==> config.mk <==
export PLATFORM = ihp-sg13g2
export DESIGN_NAME = pa_dcache_dirty_ctrl
export DESIGN_NICKNAME = d
export VERILOG_FILES = /design/src/rtl/pa_dcache_dirty_pkg.sv /design/src/rtl/pa_dcache_dirty_prio4.sv /design/src/rtl/pa_dcache_dirty_ctrl.sv
export SDC_FILE = /design/constraint.sdc
export NUM_CORES = 1
export LEC_CHECK = 0
export ABC_AREA = 1
export BUFFER_PORTS_ARGS = -buffer_cell sg13g2_buf_2
export CAP_MARGIN = 20
export CORE_MARGIN = 25
export CORE_UTILIZATION = 43
export DETAILED_ROUTE_END_ITERATION = 6
export PLACE_DENSITY = 0.75
export RECOVER_POWER = 100
export SYNTH_ARGS = -nofsm -noshare
export SYNTH_HDL_FRONTEND = slang
export SYNTH_HIERARCHICAL = 1
export SYNTH_SLANG_ARGS = --single-unit
==> constraint.sdc <==
create_clock -name forever_cpuclk -period 1.1 [get_ports forever_cpuclk]
set_input_delay 0.055 -clock forever_cpuclk [delete_from_list [all_inputs] [get_ports forever_cpuclk]]
set_output_delay 0.055 -clock forever_cpuclk [all_outputs]
set_load 0.03 [all_outputs]
==> src/rtl/pa_dcache_dirty_pkg.sv <==
`default_nettype none
// +----------------------------------------------------------------------------+
// | pa_dcache_dirty_pkg                                                        |
// | Shared encodings and constants for the D-cache dirty-bit array controller. |
// | Rev 1.0                                                                    |
// +----------------------------------------------------------------------------+
package pa_dcache_dirty_pkg;

  localparam int WAYS       = 4;
  localparam int IDX_PORT_W = 10;

  // The SRAM write enables are active low.
  localparam logic [WAYS-1:0] WEN_NONE = 4'b1111;
  localparam logic [WAYS-1:0] WEN_ALL  = 4'b0000;

  typedef enum logic [2:0] {
    IDLE   = 3'd0,
    S_RD   = 3'd1,
    S_CHK  = 3'd2,
    S_VIC  = 3'd3,
    S_NXT  = 3'd4,
    S_DONE = 3'd5
  } sweep_state_t;

endpackage
`default_nettype wire

==> src/rtl/pa_dcache_dirty_prio4.sv <==
`default_nettype none
// +----------------------------------------------------------------------------+
// | pa_dcache_dirty_prio4                                                      |
// | Lowest-set-bit one-hot picker used to select the next dirty victim way.    |
// | Rev 1.0                                                                    |
// +----------------------------------------------------------------------------+
module pa_dcache_dirty_prio4
  import pa_dcache_dirty_pkg::*;
(
  input  logic [WAYS-1:0] req,
  output logic [WAYS-1:0] gnt
);

  // Two's-complement trick: isolates the lowest set bit, zero when req is zero.
  assign gnt = req & (~req + WAYS'(1));

endmodule
`default_nettype wire

==> src/rtl/pa_dcache_dirty_ctrl.sv <==
`default_nettype none
// +----------------------------------------------------------------------------+
// | pa_dcache_dirty_ctrl                                                       |
// | Dirty-bit SRAM port arbiter plus clean-all / invalidate-all sweep FSM.     |
// | Optional macro PA_DCACHE_SWEEP_ABORT_EN adds the sweep_abort input.        |
// | Rev 1.0                                                                    |
// +----------------------------------------------------------------------------+
module pa_dcache_dirty_ctrl
  import pa_dcache_dirty_pkg::*;
#(
  parameter int INDEX_W = 7
) (
  input  logic                  forever_cpuclk,
  input  logic                  cpurst,
  input  logic                  rf_req,
  input  logic [IDX_PORT_W-1:0] rf_idx,
  input  logic [WAYS-1:0]       rf_way,
  input  logic                  rf_dirty,
  output logic                  rf_gnt,
  input  logic                  st_req,
  input  logic [IDX_PORT_W-1:0] st_idx,
  input  logic [WAYS-1:0]       st_way,
  output logic                  st_gnt,
  input  logic                  rd_req,
  input  logic [IDX_PORT_W-1:0] rd_idx,
  output logic                  rd_gnt,
  output logic                  rd_vld,
  output logic [WAYS-1:0]       rd_dirty,
  input  logic                  sweep_start,
  input  logic                  sweep_inv,
`ifdef PA_DCACHE_SWEEP_ABORT_EN
  input  logic                  sweep_abort,
`endif
  output logic                  sweep_busy,
  output logic                  sweep_done,
  output logic                  vic_vld,
  output logic [IDX_PORT_W-1:0] vic_idx,
  output logic [WAYS-1:0]       vic_way,
  input  logic                  vic_rdy,
  output logic                  dirty_clk_en,
  output logic                  dirty_cen,
  output logic                  dirty_gwen,
  output logic [WAYS-1:0]       dirty_wen,
  output logic [WAYS-1:0]       dirty_din,
  output logic [IDX_PORT_W-1:0] dirty_idx,
  input  logic [WAYS-1:0]       dirty_q
);

  sweep_state_t       r_state;
  logic [INDEX_W-1:0] r_cnt;
  logic               r_inv;
  logic               r_abort_pend;
  logic [WAYS-1:0]    r_mask;
  logic               r_rd_vld;
  logic [WAYS-1:0]    r_rd_hold;

  logic               w_idle;
  logic               w_arb;
  logic               w_abort;
  logic [WAYS-1:0]    w_vic_way;
  logic [WAYS-1:0]    w_mask_left;
  logic [INDEX_W-1:0] w_sram_idx;
  logic               w_unused_idx;

`ifdef PA_DCACHE_SWEEP_ABORT_EN
  assign w_abort = sweep_abort;
`else
  assign w_abort = 1'b0;
`endif

  pa_dcache_dirty_prio4 u_prio (
    .req (r_mask),
    .gnt (w_vic_way)
  );

  // Gating on cpurst keeps every grant and SRAM strobe inactive for the whole reset.
  assign w_idle = (r_state == IDLE) && !cpurst;
  assign w_arb  = w_idle && !sweep_start;
  assign rf_gnt = w_arb && rf_req;
  assign st_gnt = w_arb && !rf_req && st_req;
  assign rd_gnt = w_arb && !rf_req && !st_req && rd_req;

  assign w_mask_left = r_mask & ~w_vic_way;

  assign sweep_busy = (r_state != IDLE);
  assign sweep_done = (r_state == S_DONE);
  assign vic_vld    = (r_state == S_VIC);
  assign vic_way    = vic_vld ? w_vic_way : '0;

  always_comb begin
    vic_idx = '0;
    if (vic_vld) vic_idx[INDEX_W-1:0] = r_cnt;
  end

  always_ff @(posedge forever_cpuclk or posedge cpurst) begin
    if (cpurst) begin
      r_state      <= IDLE;
      r_cnt        <= '0;
      r_inv        <= 1'b0;
      r_abort_pend <= 1'b0;
      r_mask       <= '0;
    end else begin
      case (r_state)
        IDLE: begin
          if (sweep_start) begin
            r_cnt        <= '0;
            r_inv        <= sweep_inv;
            r_abort_pend <= 1'b0;
            r_state      <= S_RD;
          end
        end
        S_RD: r_state <= S_CHK;
        S_CHK: begin
          if (r_inv) begin
            r_state <= S_NXT;
          end else begin
            r_mask <= dirty_q;
            if (dirty_q != '0) r_state <= S_VIC;
            else               r_state <= w_abort ? S_DONE : S_NXT;
          end
        end
        S_VIC: begin
          // An abort here only takes effect once this index has no victims left.
          if (w_abort) r_abort_pend <= 1'b1;
          if (vic_rdy) begin
            r_mask <= w_mask_left;
            if (w_mask_left == '0) r_state <= S_NXT;
          end
        end
        S_NXT: begin
          if (w_abort || r_abort_pend || (r_cnt == {INDEX_W{1'b1}})) begin
            r_state <= S_DONE;
          end else begin
            r_cnt   <= r_cnt + 1'b1;
            r_state <= S_RD;
          end
        end
        S_DONE:  r_state <= IDLE;
        default: r_state <= IDLE;
      endcase
    end
  end

  always_ff @(posedge forever_cpuclk or posedge cpurst) begin
    if (cpurst) begin
      r_rd_vld  <= 1'b0;
      r_rd_hold <= '0;
    end else begin
      r_rd_vld <= rd_gnt;
      if (r_rd_vld) r_rd_hold <= dirty_q;
    end
  end

  // SRAM Q is live only in the cycle after the read; the hold register covers later cycles.
  assign rd_vld   = r_rd_vld;
  assign rd_dirty = r_rd_vld ? dirty_q : r_rd_hold;

  always_comb begin
    dirty_cen  = 1'b1;
    dirty_gwen = 1'b1;
    dirty_wen  = WEN_NONE;
    dirty_din  = '0;
    w_sram_idx = '0;
    if (rf_gnt) begin
      dirty_cen  = 1'b0;
      dirty_gwen = 1'b0;
      dirty_wen  = ~rf_way;
      dirty_din  = {WAYS{rf_dirty}};
      w_sram_idx = rf_idx[INDEX_W-1:0];
    end else if (st_gnt) begin
      dirty_cen  = 1'b0;
      dirty_gwen = 1'b0;
      dirty_wen  = ~st_way;
      dirty_din  = {WAYS{1'b1}};
      w_sram_idx = st_idx[INDEX_W-1:0];
    end else if (rd_gnt) begin
      dirty_cen  = 1'b0;
      w_sram_idx = rd_idx[INDEX_W-1:0];
    end else if (!cpurst) begin
      case (r_state)
        S_RD: begin
          dirty_cen  = 1'b0;
          w_sram_idx = r_cnt;
        end
        S_CHK: begin
          if (r_inv) begin
            dirty_cen  = 1'b0;
            dirty_gwen = 1'b0;
            dirty_wen  = WEN_ALL;
            w_sram_idx = r_cnt;
          end
        end
        S_VIC: begin
          if (vic_rdy) begin
            dirty_cen  = 1'b0;
            dirty_gwen = 1'b0;
            dirty_wen  = ~w_vic_way;
            w_sram_idx = r_cnt;
          end
        end
        default: ;
      endcase
    end
  end

  always_comb begin
    dirty_idx = '0;
    dirty_idx[INDEX_W-1:0] = w_sram_idx;
  end

  assign dirty_clk_en = !dirty_cen || r_rd_vld;

  // Index bits above INDEX_W-1 are intentionally ignored.
  assign w_unused_idx = ^{rf_idx, st_idx, rd_idx};

endmodule
`default_nettype wire

## After elaboration in Yosys (flattened, before gate mapping)

Index checks and enable logic that the tools add are counted.

| cells by class | value |
|---|---|
| mux-type cells | 44 |
| reduce and logical (&&, ||, !) cells | 23 |
| equal/unequal tests | 11 |
| bitwise logic cells | 6 |
| $add $sub $neg | 2 |

Operators with widths:

| operator | count |
|---|---|
| $mux W7 | 9 |
| $mux W4 | 12 |
| $pmux W7 S3 | 1 |
| $mux W3 | 6 |
| $not A4 Y4 | 4 |
| $pmux W4 S2 | 2 |
| $pmux W3 S5 | 1 |
| $pmux W7 S2 | 1 |
| $mux W1 | 10 |
| $reduce_and A3 Y1 | 3 |
| $and A4 B4 Y4 | 2 |
| $add A7 B1 Y7 const B | 1 |
| $eq A7 B7 Y1 const B | 1 |
| $logic_and A1 B1 Y1 | 7 |
| $eq A3 B2 Y1 const B | 2 |
| $eq A3 B3 Y1 const B | 2 |
| $ne A2 B2 Y1 const B | 3 |
| $logic_not A1 Y1 | 5 |
| $add A4 B1 Y4 const B | 1 |
| $logic_not A4 Y1 | 1 |
| $ne A2 B1 Y1 const B | 2 |
| $reduce_bool A2 Y1 | 2 |
| $reduce_bool A4 Y1 | 1 |
| $eq A3 B1 Y1 const B | 1 |
| other kinds (6) | 6 |

| word-level totals | value |
|---|---|
| flip-flop bits (word level) | 20 |
| output and inout bits | 46 |
| logic and storage cells | 92 |

## Depth between registers and ports, before layout

Gate-level depths: netlist (run 1).

| depth | value |
|---|---|
| depth in word-level cells | 11 |
| mapped depth | 10 |
| depth with buffers taken out | 10 |

## Hierarchy

Netlist (run 1), hierarchy kept.

Modules (own cells, without submodules):

| module | area each (um^2) | instances | cells each |
|---|---|---|---|
| pa_dcache_dirty_ctrl | 2,848.6 | 1 | 249 |
| pa_dcache_dirty_prio4 | 83.5 | 1 | 9 |

## Worst setup path before layout (run 1)

No wires, ideal clock.

| path | value |
|---|---|
| path type | reg2out |
| from | reg r_state[0] |
| to | out dirty_clk_en |
| arrival | 1.356 ns |
| buffers on the path | 0 |
| cell stages (with the launch flop) | 6 |
| path slack | -0.311 ns |
| path through | dfrbpq_1 > nor2_2 > nand4_1 > nor3_2 > nor3_1 > nand2b_1 |

| on the way | value |
|---|---|
| word-level cells in the longest chain between the ends | 11 |
| elaborated cells between the ends (all ways) | 18 |
| those cells by class | eq/ne (3); mux (5); reduce/logical (10) |

Ends and longest elaborated chain:

| what | line | text |
|---|---|---|
| from (decl) | pa_dcache_dirty_ctrl.sv:49 | `sweep_state_t r_state;` |
| from (signal assigned) | pa_dcache_dirty_ctrl.sv:119 | `else r_state <= w_abort ? S_DONE : S_NXT;` |
| $logic_not A3 Y1 | pa_dcache_dirty_ctrl.sv:77 | `assign w_idle = (r_state == IDLE) && !cpurst;` |
| $logic_and A1 B1 Y1 | pa_dcache_dirty_ctrl.sv:77 |  |
| $logic_and A1 B1 Y1 | pa_dcache_dirty_ctrl.sv:78 | `assign w_arb = w_idle && !sweep_start;` |
| $logic_and A1 B1 Y1 (3 in series) | pa_dcache_dirty_ctrl.sv:81 | `assign rd_gnt = w_arb && !rf_req && !st_req && rd_req;` |
| via rd_gnt | pa_dcache_dirty_ctrl.sv:26 | `output logic rd_gnt,` |
| $mux W1 | pa_dcache_dirty_ctrl.sv:176 | `end else if (rd_gnt) begin` |
| $mux W1 | pa_dcache_dirty_ctrl.sv:170 | `end else if (st_gnt) begin` |
| $mux W1 | pa_dcache_dirty_ctrl.sv:164 | `if (rf_gnt) begin` |
| via dirty_cen | pa_dcache_dirty_ctrl.sv:41 | `output logic dirty_cen,` |
| $logic_not A1 Y1 | pa_dcache_dirty_ctrl.sv:211 | `assign dirty_clk_en = !dirty_cen \|\| r_rd_vld;` |
| $logic_or A1 B1 Y1 | pa_dcache_dirty_ctrl.sv:211 |  |
| to (decl) | pa_dcache_dirty_ctrl.sv:40 | `output logic dirty_clk_en,` |

The timed path passes the listed nets, and every way through them passes these cells.

## Worst setup path after layout (run 1)

| path | value |
|---|---|
| from | reg r_state[2] |
| to | out dirty_din[2] |

| on the way | value |
|---|---|
| word-level cells in the longest chain between the ends | 7 |
| elaborated cells between the ends (all ways) | 8 |
| those cells by class | mux (2); reduce/logical (6) |

Ends and longest elaborated chain:

| what | line | text |
|---|---|---|
| $logic_not A3 Y1 (*) | pa_dcache_dirty_ctrl.sv:77 |  |
| $logic_and A1 B1 Y1 (*) | pa_dcache_dirty_ctrl.sv:77 |  |
| $logic_and A1 B1 Y1 (*) | pa_dcache_dirty_ctrl.sv:78 |  |
| $logic_and A1 B1 Y1 (2 in series) | pa_dcache_dirty_ctrl.sv:80 | `assign st_gnt = w_arb && !rf_req && st_req;` |
| $mux W4 | pa_dcache_dirty_ctrl.sv:170 |  |
| $mux W4 (*) | pa_dcache_dirty_ctrl.sv:164 |  |
| to (decl) | pa_dcache_dirty_ctrl.sv:44 | `output logic [WAYS-1:0] dirty_din,` |

Mark *: on every way between the ends. The rest lies on a longest branch, timed or not.

==> results of run 1 <==
[routing by layer]
metal	global-route usage, %	vias to the layer above	share of wire, %
Metal1	-	1044	-
Metal2	18.6	893	58
Metal3	9.52	59	39
Metal4	0	0	3.5
Metal5	0	-	0
[worst max-delay path: stages (launching register included)]
cell      delay [ns]
dfrbpq_2        0.21
inv_4           0.04
nand4_1         0.14
buf_2           0.13
nor3_2          0.17
buf_8           0.13
a21o_2          0.11
buf_4           0.13
[power groups by stage]
stage	registers (mW)	logic (mW)	clock network [mW]
after floorplan	1.43	1.08	0
after global placement	1.45	1.55	0
after detailed placement	1.45	1.58	0
after CTS	1.44	1.96	0.375
after global routing	1.46	2.33	0.405
final	1.44	2.13	0.367
[cell type report]
class	count	area [um^2]
tie	6	43.5
multi-input combinational	193	1790
fill	326	1990
clock buffer	8	94.3
inverter	30	185
timing repair buffer	121	1430
sequential	20	983
[worst paths after layout]
path	start	endpoint	slack, ns	cells past startpoint
min reg2reg	r_cnt[2]$_DFFE_PP0P_	r_cnt[2]$_DFFE_PP0P_	0.30	2
min in group asynchronous	cpurst	r_cnt[0]$_DFFE_PP0P_	0.10	2
max in group asynchronous	cpurst	r_rd_hold[3]$_DFF_PP0_	0.60	4
max reg2reg	r_state[2]$_DFFE_PP0P_	r_state[0]$_DFFE_PP0P_	-0.12	12
min	sweep_inv	r_inv$_DFFE_PP0P_	0.03	3
max	r_state[2]$_DFFE_PP0P_	dirty_din[2]	-0.21	7
[registers in the layout (all words and copies together), names as in the netlist]
name,cells
rd_vld,1
r_rd_hold,4
r_inv,1
r_cnt,7
r_state,3
r_mask,4
[synthesized netlist by cell type]
master,instances,area (um^2)
nand2_1,77,559
nor2_1,32,232
inv_1,24,131
dfrbpq_1,20,980
nand3_1,19,172
a21oi_1,15,136
nor2b_1,13,118
buf_1,12,87.1
and2_1,8,72.6
nor3_1,7,63.5
inv_2,4,29.0
mux2_1,4,72.6
nor2_2,4,43.5
o21ai_1,4,36.3
buf_8,2,47.2
inv_4,2,21.8
nand2_2,2,21.8
nand4_1,2,21.8
nor3_2,2,32.7
a21o_1,1,12.7
nand2b_1,1,9.07
nand3b_1,1,12.7
nor2b_2,1,12.7
tielo,1,7.26
[kinds of logic after synthesis]
family,synth area share (%)
buf+inv,10.8
flops,33.4
simple gates,46.8
other cells,0.248
compound gates,6.31
mux,2.48
[repair_timing]
| item | CTS | global route |
|---|---|---|
| pin swaps | 4 | 7 |
| setup buffers | 14 | 5 |
| setup endpoints to repair | 31 | 43 |
| gates resized for setup | 59 | 41 |
==> impl_metrics.tcl, run 1 <==
set metrics [dict create \
    status "complete, but fails checks" \
    violations "setup timing" \
    dp.cells 353 \
    antenna_cells 0 \
    io_pins 97 \
    cts_tree "built" \
    metal2_length_um 5220 \
    design_power_total_mw 3.94 \
    drc 0 \
    worst_setup_path_start_kind "flip-flop" \
    gr-total-overflow 0 \
    seqPwrFrac_pct 36.6 \
    pre_cts_slack_ns -0.0389 \
    postCtsHoldBufs 0 \
    p_sw_mw 1.49 \
    synth.distinct_cells 24 \
    post-route-period-util_pct 119 \
    path_clk_slew_ns 0.04 \
    critPathMaxFanout 7 \
    cap_violations 0 \
    final-max-slew-violation-count 0 \
    power.share.clock_pct 9.3 \
    slew_headroom_pct 90.6 \
    numCtsBuffers 5 \
    fmax_mhz 765 \
    yosysWarningCount 4 \
    cp.arrival_ns 1.25 \
    drv_fanout 0 \
    cts_sinks 20 \
    fin_nets 428 \
    worst_slack_ns -0.207 \
    hpwl_um 7040 \
    holdWs_ns 0.0277 \
    die_y_um 133 \
    taps 0 \
    setup_tns_ns -4.37 \
    design_area_um2 4520 \
    route.metal4.wl_um 313 \
    internal-power_mw 2.45 \
    die_w_um 133 \
    clk_latency_ns 0.19 \
    worstMarginPinSlew_ns 0.235 \
    holdCritPathClass "in2reg" \
    final_cell_mix "buf_2 (59), nand2_1 (56), buf_1 (33)" \
    drive_above_1_share_pct 40.2 \
    port_buffers 81 \
    grt_pass1_vias 1923 \
    post_drt_wl_per_cell_um 23.9 \
    drt-vias-per-instance 5.28 \
    synth_cells 258 \
    final.min_clock_period_ns 1.31 \
    power_leakage_nw 165 \
    rsz0062_at_grt "yes" \
    first_pass_iters 4 \
    swShare_pct 37.8 \
    vias 1996 \
    core_area_um2 6520 \
    combPwrFrac_pct 54.1 \
    end_kind "output port" \
    final_util_pct 69.4 \
    rows 21 \
    syn_area_um2 2930 \
    skew_ns 0.00556 \
    antenna_found_initial 0 \
    initial_core_util_pct 45.0 \
    cts.path.max_buffers 2 \
    place_congestion 0.595 \
    ant_nets 0 \
    routed_wl_um 9030 \
    grt_pass1_wl_um 13000 \
    ys_seq_area_share_pct 33.4 \
    irDropWorstVdd_v 0.0137 \
    cts_root_buffer "buf_4" \
    hold_viol_final 0 \
    cp.required_ns 1.04 \
    worstSetupPathType "reg2out" \
    instances_no_fill 378 \
    dieArea_um2 17600 \
    track_usage_pct 6.76 \
    area_delta_synth_final_pct 54.2 \
    layout_commonest_cell "buf_2" \
    p_per_area_nw_per_um2 871 \
    dr_wl_metal3_um 3500 \
    h-tree-depth 2 \
    setup_viol_count_final 31 \
    synth-seq-cells 20 \
    grt_max_degree 9 \
    drtIter0Drc 135 \
    syn_area_per_cell_um2 11.4 \
    placedInstanceArea_um2 3770 \
]
Power figures use the tool's default switching activity.
==> run 2: changes to the inputs <==
--- a/config.mk
+++ b/config.mk
@@ -9,11 +9,10 @@
 export BUFFER_PORTS_ARGS = -buffer_cell sg13g2_buf_2
 export CAP_MARGIN = 20
 export CORE_MARGIN = 25
-export CORE_UTILIZATION = 43
+export CORE_UTILIZATION = 42
 export DETAILED_ROUTE_END_ITERATION = 6
 export PLACE_DENSITY = 0.75
 export RECOVER_POWER = 100
 export SYNTH_ARGS = -nofsm -noshare
 export SYNTH_HDL_FRONTEND = slang
-export SYNTH_HIERARCHICAL = 1
 export SYNTH_SLANG_ARGS = --single-unit
==> run 2 against run 1 <==
Against the previous run: the run still ends with setup timing unresolved; routed wire length increased by 5.2%; critical path type unchanged; global-route usage is essentially flat; sequential power hardly changed; largest cell class unchanged; die area down 1.9%; synthesized area fell by 5.3%.
==> impl_metrics.tcl, run 2 <==
set metrics [dict create \
    ant_nets 0 \
    place_congestion 0.552 \
    dr_wl_metal3_um 3600 \
    worst_setup_path_start_kind "flip-flop" \
    die_w_um 131 \
    synthTopCellsByArea "dfrbpq_1 (35%), nand2_1 (13%), nor2_1 (9.7%)" \
    track_usage_pct 6.75 \
    route.metal4.wl_um 280 \
    numCtsBuffers 5 \
    drv_fanout 0 \
    grt_pass1_vias 1941 \
    hold_viol_final 0 \
    layout_commonest_cell "buf_2" \
    netlist.top_cell.by_area "dfrbpq_1" \
    io_pins 97 \
    holdWs_ns 0.0295 \
    fillers 304 \
    port_buffers 81 \
    synthTopCellsByCount "nand2_1 (49), nor2_1 (37), inv_1 (30), a21oi_1 (26), dfrbpq_1 (20)" \
    worst_slack_ns -0.189 \
    synth_cells 243 \
    synth.distinct_cells 22 \
    cts_root_buffer "buf_4" \
    antenna_cells 0 \
    cap_violations 0 \
    metal2_length_um 5620 \
    rows 21 \
    pre_cts_slack_ns -0.0324 \
    first_pass_iters 4 \
    cts_tree "built" \
    fin_nets 431 \
    dieArea_um2 17200 \
    clk_latency_ns 0.19 \
    grt_max_degree 9 \
    power_leakage_nw 150 \
    area_delta_synth_final_pct 70.4 \
    post_drt_wl_per_cell_um 24.9 \
    critPathMaxFanout 7 \
    synthFlopType "dfrbpq_1" \
    p_per_area_nw_per_um2 885 \
    skew_ns 0.00653 \
    setup_viol_count_final 24 \
    ys_seq_area_share_pct 35.3 \
    cp.required_ns 1.04 \
    slew_headroom_pct 92.0 \
    worstMarginPinSlew_ns 0.201 \
    final_cell_mix "buf_2 (61), buf_1 (45), nand2_1 (33)" \
    die_y_um 131 \
    drtIter0Drc 213 \
    largest_reg_flops 7 \
    setup_tns_ns -3.11 \
    yosysTopAreaCellShare_pct 35.3 \
    grt_pass1_wl_um 13200 \
    drt-vias-per-instance 5.42 \
    holdCritPathClass "in2reg" \
    final.min_clock_period_ns 1.29 \
    drive_above_1_share_pct 44.4 \
    vias 2065 \
    placedInstanceArea_um2 3820 \
    yosysWarningCount 1 \
    postCtsHoldBufs 0 \
    cp.arrival_ns 1.23 \
    initial_core_util_pct 43.4 \
    design_area_um2 4730 \
    hpwl_um 7060 \
    reg.largest.list "r_cnt x7, r_mask x4, r_rd_hold x4" \
    fmax_mhz 776 \
    core_area_um2 6400 \
    syn_area_per_cell_um2 11.4 \
    top_register "r_cnt" \
    worstSetupPathType "reg2out" \
    syn_area_um2 2780 \
    antenna_found_initial 0 \
    violations "setup timing" \
    final-max-slew-violation-count 0 \
    cts.path.max_buffers 2 \
    cts_sinks 20 \
    synth_most_common_cell "nand2_1" \
    end_kind "output port" \
    h-tree-depth 2 \
    gr-total-overflow 0 \
    post-route-period-util_pct 117 \
    rsz0062_at_grt "yes" \
    irDropWorstVdd_v 0.0100 \
    synth-seq-cells 20 \
    status "complete, but fails checks" \
    drc 0 \
    routed_wl_um 9500 \
    path_clk_slew_ns 0.04 \
    taps 0 \
]
-- run 2: final timing paths --
check                      cells after the start  slack [ns]              startpoint                     end
setup / recovery                               7       -0.19  r_state[1]$_DFFE_PP0P_            dirty_din[0]
hold / removal                                 3        0.03               sweep_inv       r_inv$_DFFE_PP0P_
setup reg to reg                              12       -0.06  r_state[1]$_DFFE_PP0P_  r_state[2]$_DFFE_PP0P_
hold reg to reg                                2        0.30  r_rd_hold[3]$_DFF_PP0_  r_rd_hold[3]$_DFF_PP0_
max in group asynchronous                      4        0.49                  cpurst   r_mask[2]$_DFFE_PP0P_
min in group asynchronous                      3        0.33                  cpurst    r_cnt[5]$_DFFE_PP0P_
-- run 2: critical path: stages (launching register included) --
cell	delay (ns)
dfrbpq_2	0.21
nor2_2	0.08
nand4_1	0.11
buf_2	0.13
nor3_2	0.15
buf_8	0.13
a21o_2	0.12
buf_8	0.11
-- run 2: repair_timing --
action                                  4_1_cts  5_1_grt
pin swaps                                     7       12
resized for setup                            58       60
endpoints found under the setup margin       23       46
setup buffers                                11       10
cloned                                        0        0
endpoints found under the hold margin         0        0
-- run 2: area by class of cell --
type / count / area, um^2 / share of cell area (%)
Multi-Input combinational cell: 179 / 1770 / 37.3
Clock buffer: 8 / 94.3 / 1.99
Sequential cell: 20 / 985 / 20.8
Timing Repair Buffer: 136 / 1650 / 34.9
Inverter: 32 / 192 / 4.06
Tie cell: 6 / 43.5 / 0.920
-- run 2: report_power, final --
part	switching, mW	internal, mW
Clock	0.175	0.198
Sequential	0.106	1.33
Combinational	1.28	1.11
-- run 2: per-layer routing --
layer / vias up / global-route usage (%) / part of all wire (%)
Metal2: 946 / 18.3 / 59
Metal5: - / 0 / 0
Metal4: 0 / 0.0793 / 2.9
Metal3: 58 / 9.68 / 38
Metal1: 1061 / - / -
-- run 2: logic make-up after synthesis --
logic type	after synthesis	synth area share [%]
simple gates	141	42.1
buf+inv	43	9.54
flops	20	35.3
compound gates	37	12.2
mux	1	0.653
other cells	1	0.261
-- run 2: metrics by stage --
| step | util [%] | instances | power, mW |
|---|---|---|---|
| after detailed placement | 59.6 | 354 | 3.10 |
| after floorplan | - | 248 | 2.44 |
| after CTS | 67.4 | 373 | 3.77 |
| after global routing | 74.0 | 381 | 4.44 |
| final | 74.0 | 381 | 4.19 |
| after global placement | 59.6 | 354 | 3.08 |
==> run 3: changes to the inputs <==
--- a/config.mk
+++ b/config.mk
@@ -9,9 +9,9 @@
 export BUFFER_PORTS_ARGS = -buffer_cell sg13g2_buf_2
 export CAP_MARGIN = 20
 export CORE_MARGIN = 25
-export CORE_UTILIZATION = 42
+export CORE_UTILIZATION = 50
 export DETAILED_ROUTE_END_ITERATION = 6
-export PLACE_DENSITY = 0.75
+export PLACE_DENSITY = 0.84
 export RECOVER_POWER = 100
 export SYNTH_ARGS = -nofsm -noshare
 export SYNTH_HDL_FRONTEND = slang
==> constraint.sdc (replaced) <==
create_clock -name forever_cpuclk -period 1.61 [get_ports forever_cpuclk]
set_input_delay 0.0805 -clock forever_cpuclk [delete_from_list [all_inputs] [get_ports forever_cpuclk]]
set_output_delay 0.0805 -clock forever_cpuclk [all_outputs]
set_load 0.03 [all_outputs]
==> run 3 against run 2 <==
Against the previous run: the run now ends clean; flip-flop and latch count is the same; via count fell by 17%; worst setup slack better by 0.36 ns; critical path type unchanged; critical endpoint is now dirty_idx[5].
==> impl_metrics.tcl, run 3 (same netlist as run 2, synthesis figures left out) <==
set metrics [dict create \
    seqCellArea_um2 980 \
    slew_headroom_pct 89.5 \
    cp_common_cell "buf_2" \
    path_clk_slew_ns 0.04 \
    irDropWorstVdd_v 0.00744 \
    reg.largest.list "r_cnt x7, r_mask x4, r_rd_hold x4" \
    fmax_mhz 692 \
    cts_sinks 20 \
    metal2_length_um 4250 \
    fillers 308 \
    p_per_area_nw_per_um2 599 \
    h-tree-depth 2 \
    dieArea_um2 15500 \
    area_delta_synth_final_pct 29.0 \
    largest_reg_flops 7 \
    ant_nets 0 \
    final_cell_mix "buf_2 (59), nand2_1 (49), nor2_1 (38)" \
    grt_pass1_vias 1732 \
    dr_wl_metal3_um 3080 \
    drc 0 \
    pre_cts_slack_ns 0.293 \
    multiInputGateArea_um2 1520 \
    drt-vias-per-instance 5.12 \
    setup_tns_ns 0 \
    route.metal4.wl_um 133 \
    max_stage_delay_ns 0.23 \
    critPathSlowestCell "dfrbpq_1" \
    layout_commonest_cell "buf_2" \
    cp_cell_sequence "nor2_2 > nand4_1 > buf_1 > nor3_2 > buf_2 > a21oi_1 > nand2_1 > buf_2" \
    worst_setup_path_start_kind "flip-flop" \
    reg2reg_from "r_state[1]$_DFFE_PP0P_" \
    cts_root_buffer "buf_4" \
    cts_tree "built" \
    vias 1716 \
    post_drt_wl_per_cell_um 22.3 \
    clk_latency_ns 0.19 \
    post-route-period-util_pct 89.7 \
    grt_max_degree 9 \
    end_kind "output port" \
    reg2regPathDepth 9 \
    die_y_um 125 \
    grt_pass1_wl_um 11500 \
    place_congestion 0.557 \
    cp.arrival_ns 1.36 \
    hpwl_um 6590 \
    holdWs_ns 0.0533 \
    initial_core_util_pct 52.3 \
    first_pass_iters 4 \
    gr-total-overflow 0 \
    holdCritPathClass "in2reg" \
    ff2ff_setup_slack_ns 0.33 \
    cts.path.max_buffers 2 \
    worst_slack_ns 0.166 \
    io_pins 97 \
    crit_family "simple AND/OR/NAND/NOR gates" \
    rsz0062_at_grt "no" \
    antenna_found_initial 0 \
    fin_nets 388 \
    status "completed" \
    cp.required_ns 1.53 \
    die_w_um 125 \
    antenna_cells 0 \
    track_usage_pct 6.58 \
    core_area_um2 5310 \
    final-max-slew-violation-count 0 \
    reg2reg_to "r_state[0]$_DFFE_PP0P_" \
    numCtsBuffers 5 \
    power_leakage_nw 122 \
    taps 0 \
    holdPathStages 3 \
    port_buffers 81 \
    rows 19 \
    critPathMaxFanout 8 \
    routed_wl_um 7470 \
    cp_num_buf_inv 3 \
    worstMarginPinSlew_ns 0.263 \
    final.min_clock_period_ns 1.44 \
    drtIter0Drc 151 \
    placedInstanceArea_um2 3550 \
    cap_violations 0 \
    drv_fanout 0 \
    top_register "r_cnt" \
    path_depth 8 \
    cts_setup_buffers 0 \
    worstSetupPathType "reg2out" \
    worstHoldEndpoint "r_inv$_DFFE_PP0P_" \
    holdCritStartpoint "sweep_inv" \
    skew_ns 0.00484 \
    hold_viol_final 0 \
    setup_viol_count_final 0 \
    drive_above_1_share_pct 21.2 \
    design_area_um2 3580 \
]
==> run 3: changes by cell type in the layout (fill, tap and decap cells not counted), sizes merged <==
cell / change
buf: -46
==> run 3: what timing repair did <==
action | in CTS | in global routing
endpoints found under the hold margin | 0 | 0
hold buffers | 0 | 0
setup endpoints to repair | 0 | 11
gates resized for setup | 0 | 4
==> run 3: layout make-up <==
cell class | count | share of cell area, %
Timing Repair Buffer | 93 | 22.0
Sequential cell | 20 | 27.3
Clock buffer | 5 | 2.03
Multi-Input combinational cell | 179 | 42.5
Tie cell | 6 | 1.22
Inverter | 32 | 4.91
==> run 3: worst reg2reg max path, delay by kind of cell, from the launching register on <==
family        cells  stage delay (ns)
simple gates      7             0.71
flops             1             0.23
buf+inv           2             0.23
==> run 3: worst max-delay path by stage <==
stage	start	to	slack (ns)
3_5_place_dp	r_state[0]$_DFFE_PP0P_	dirty_din[0]	0.29
4_1_cts	r_state[0]$_DFFE_PP0P_	dirty_idx[5]	0.08
6_report	r_state[0]$_DFFE_PP0P_	dirty_idx[5]	0.17
5_1_grt	r_state[0]$_DFFE_PP0P_	dirty_idx[3]	0.002
2_1_floorplan	cpurst	dirty_din[1]	0.16
3_3_place_gp	r_state[0]$_DFFE_PP0P_	dirty_idx[3]	0.32
==> run 3: through the flow <==
stage / instances / utilization [%] / power (mW)
finish: 335 / 67.5 / 2.15
global route: 335 / 67.5 / 2.31
CTS: 335 / 68.2 / 2.19
detailed placement: 330 / 66.8 / 1.97
global placement: 330 / 66.8 / 1.95
floorplan: 248 / - / 1.64
==> run 3: report_power, final <==
| group | internal [mW] | switching [mW] |
|---|---|---|
| Combinational | 0.295 | 0.651 |
| Sequential | 0.903 | 0.0800 |
| Clock | 0.114 | 0.104 |
| Total | 1.31 | 0.835 |
==> run 3: layer usage <==
metal   vias to the layer above  GRT usage (%)  part of all wire, %
Metal5                        -              0                    0
Metal4                        0              0                  1.8
Metal3                       28           9.80                   41
Metal2                      722           17.4                   57
Metal1                      966              -                    -
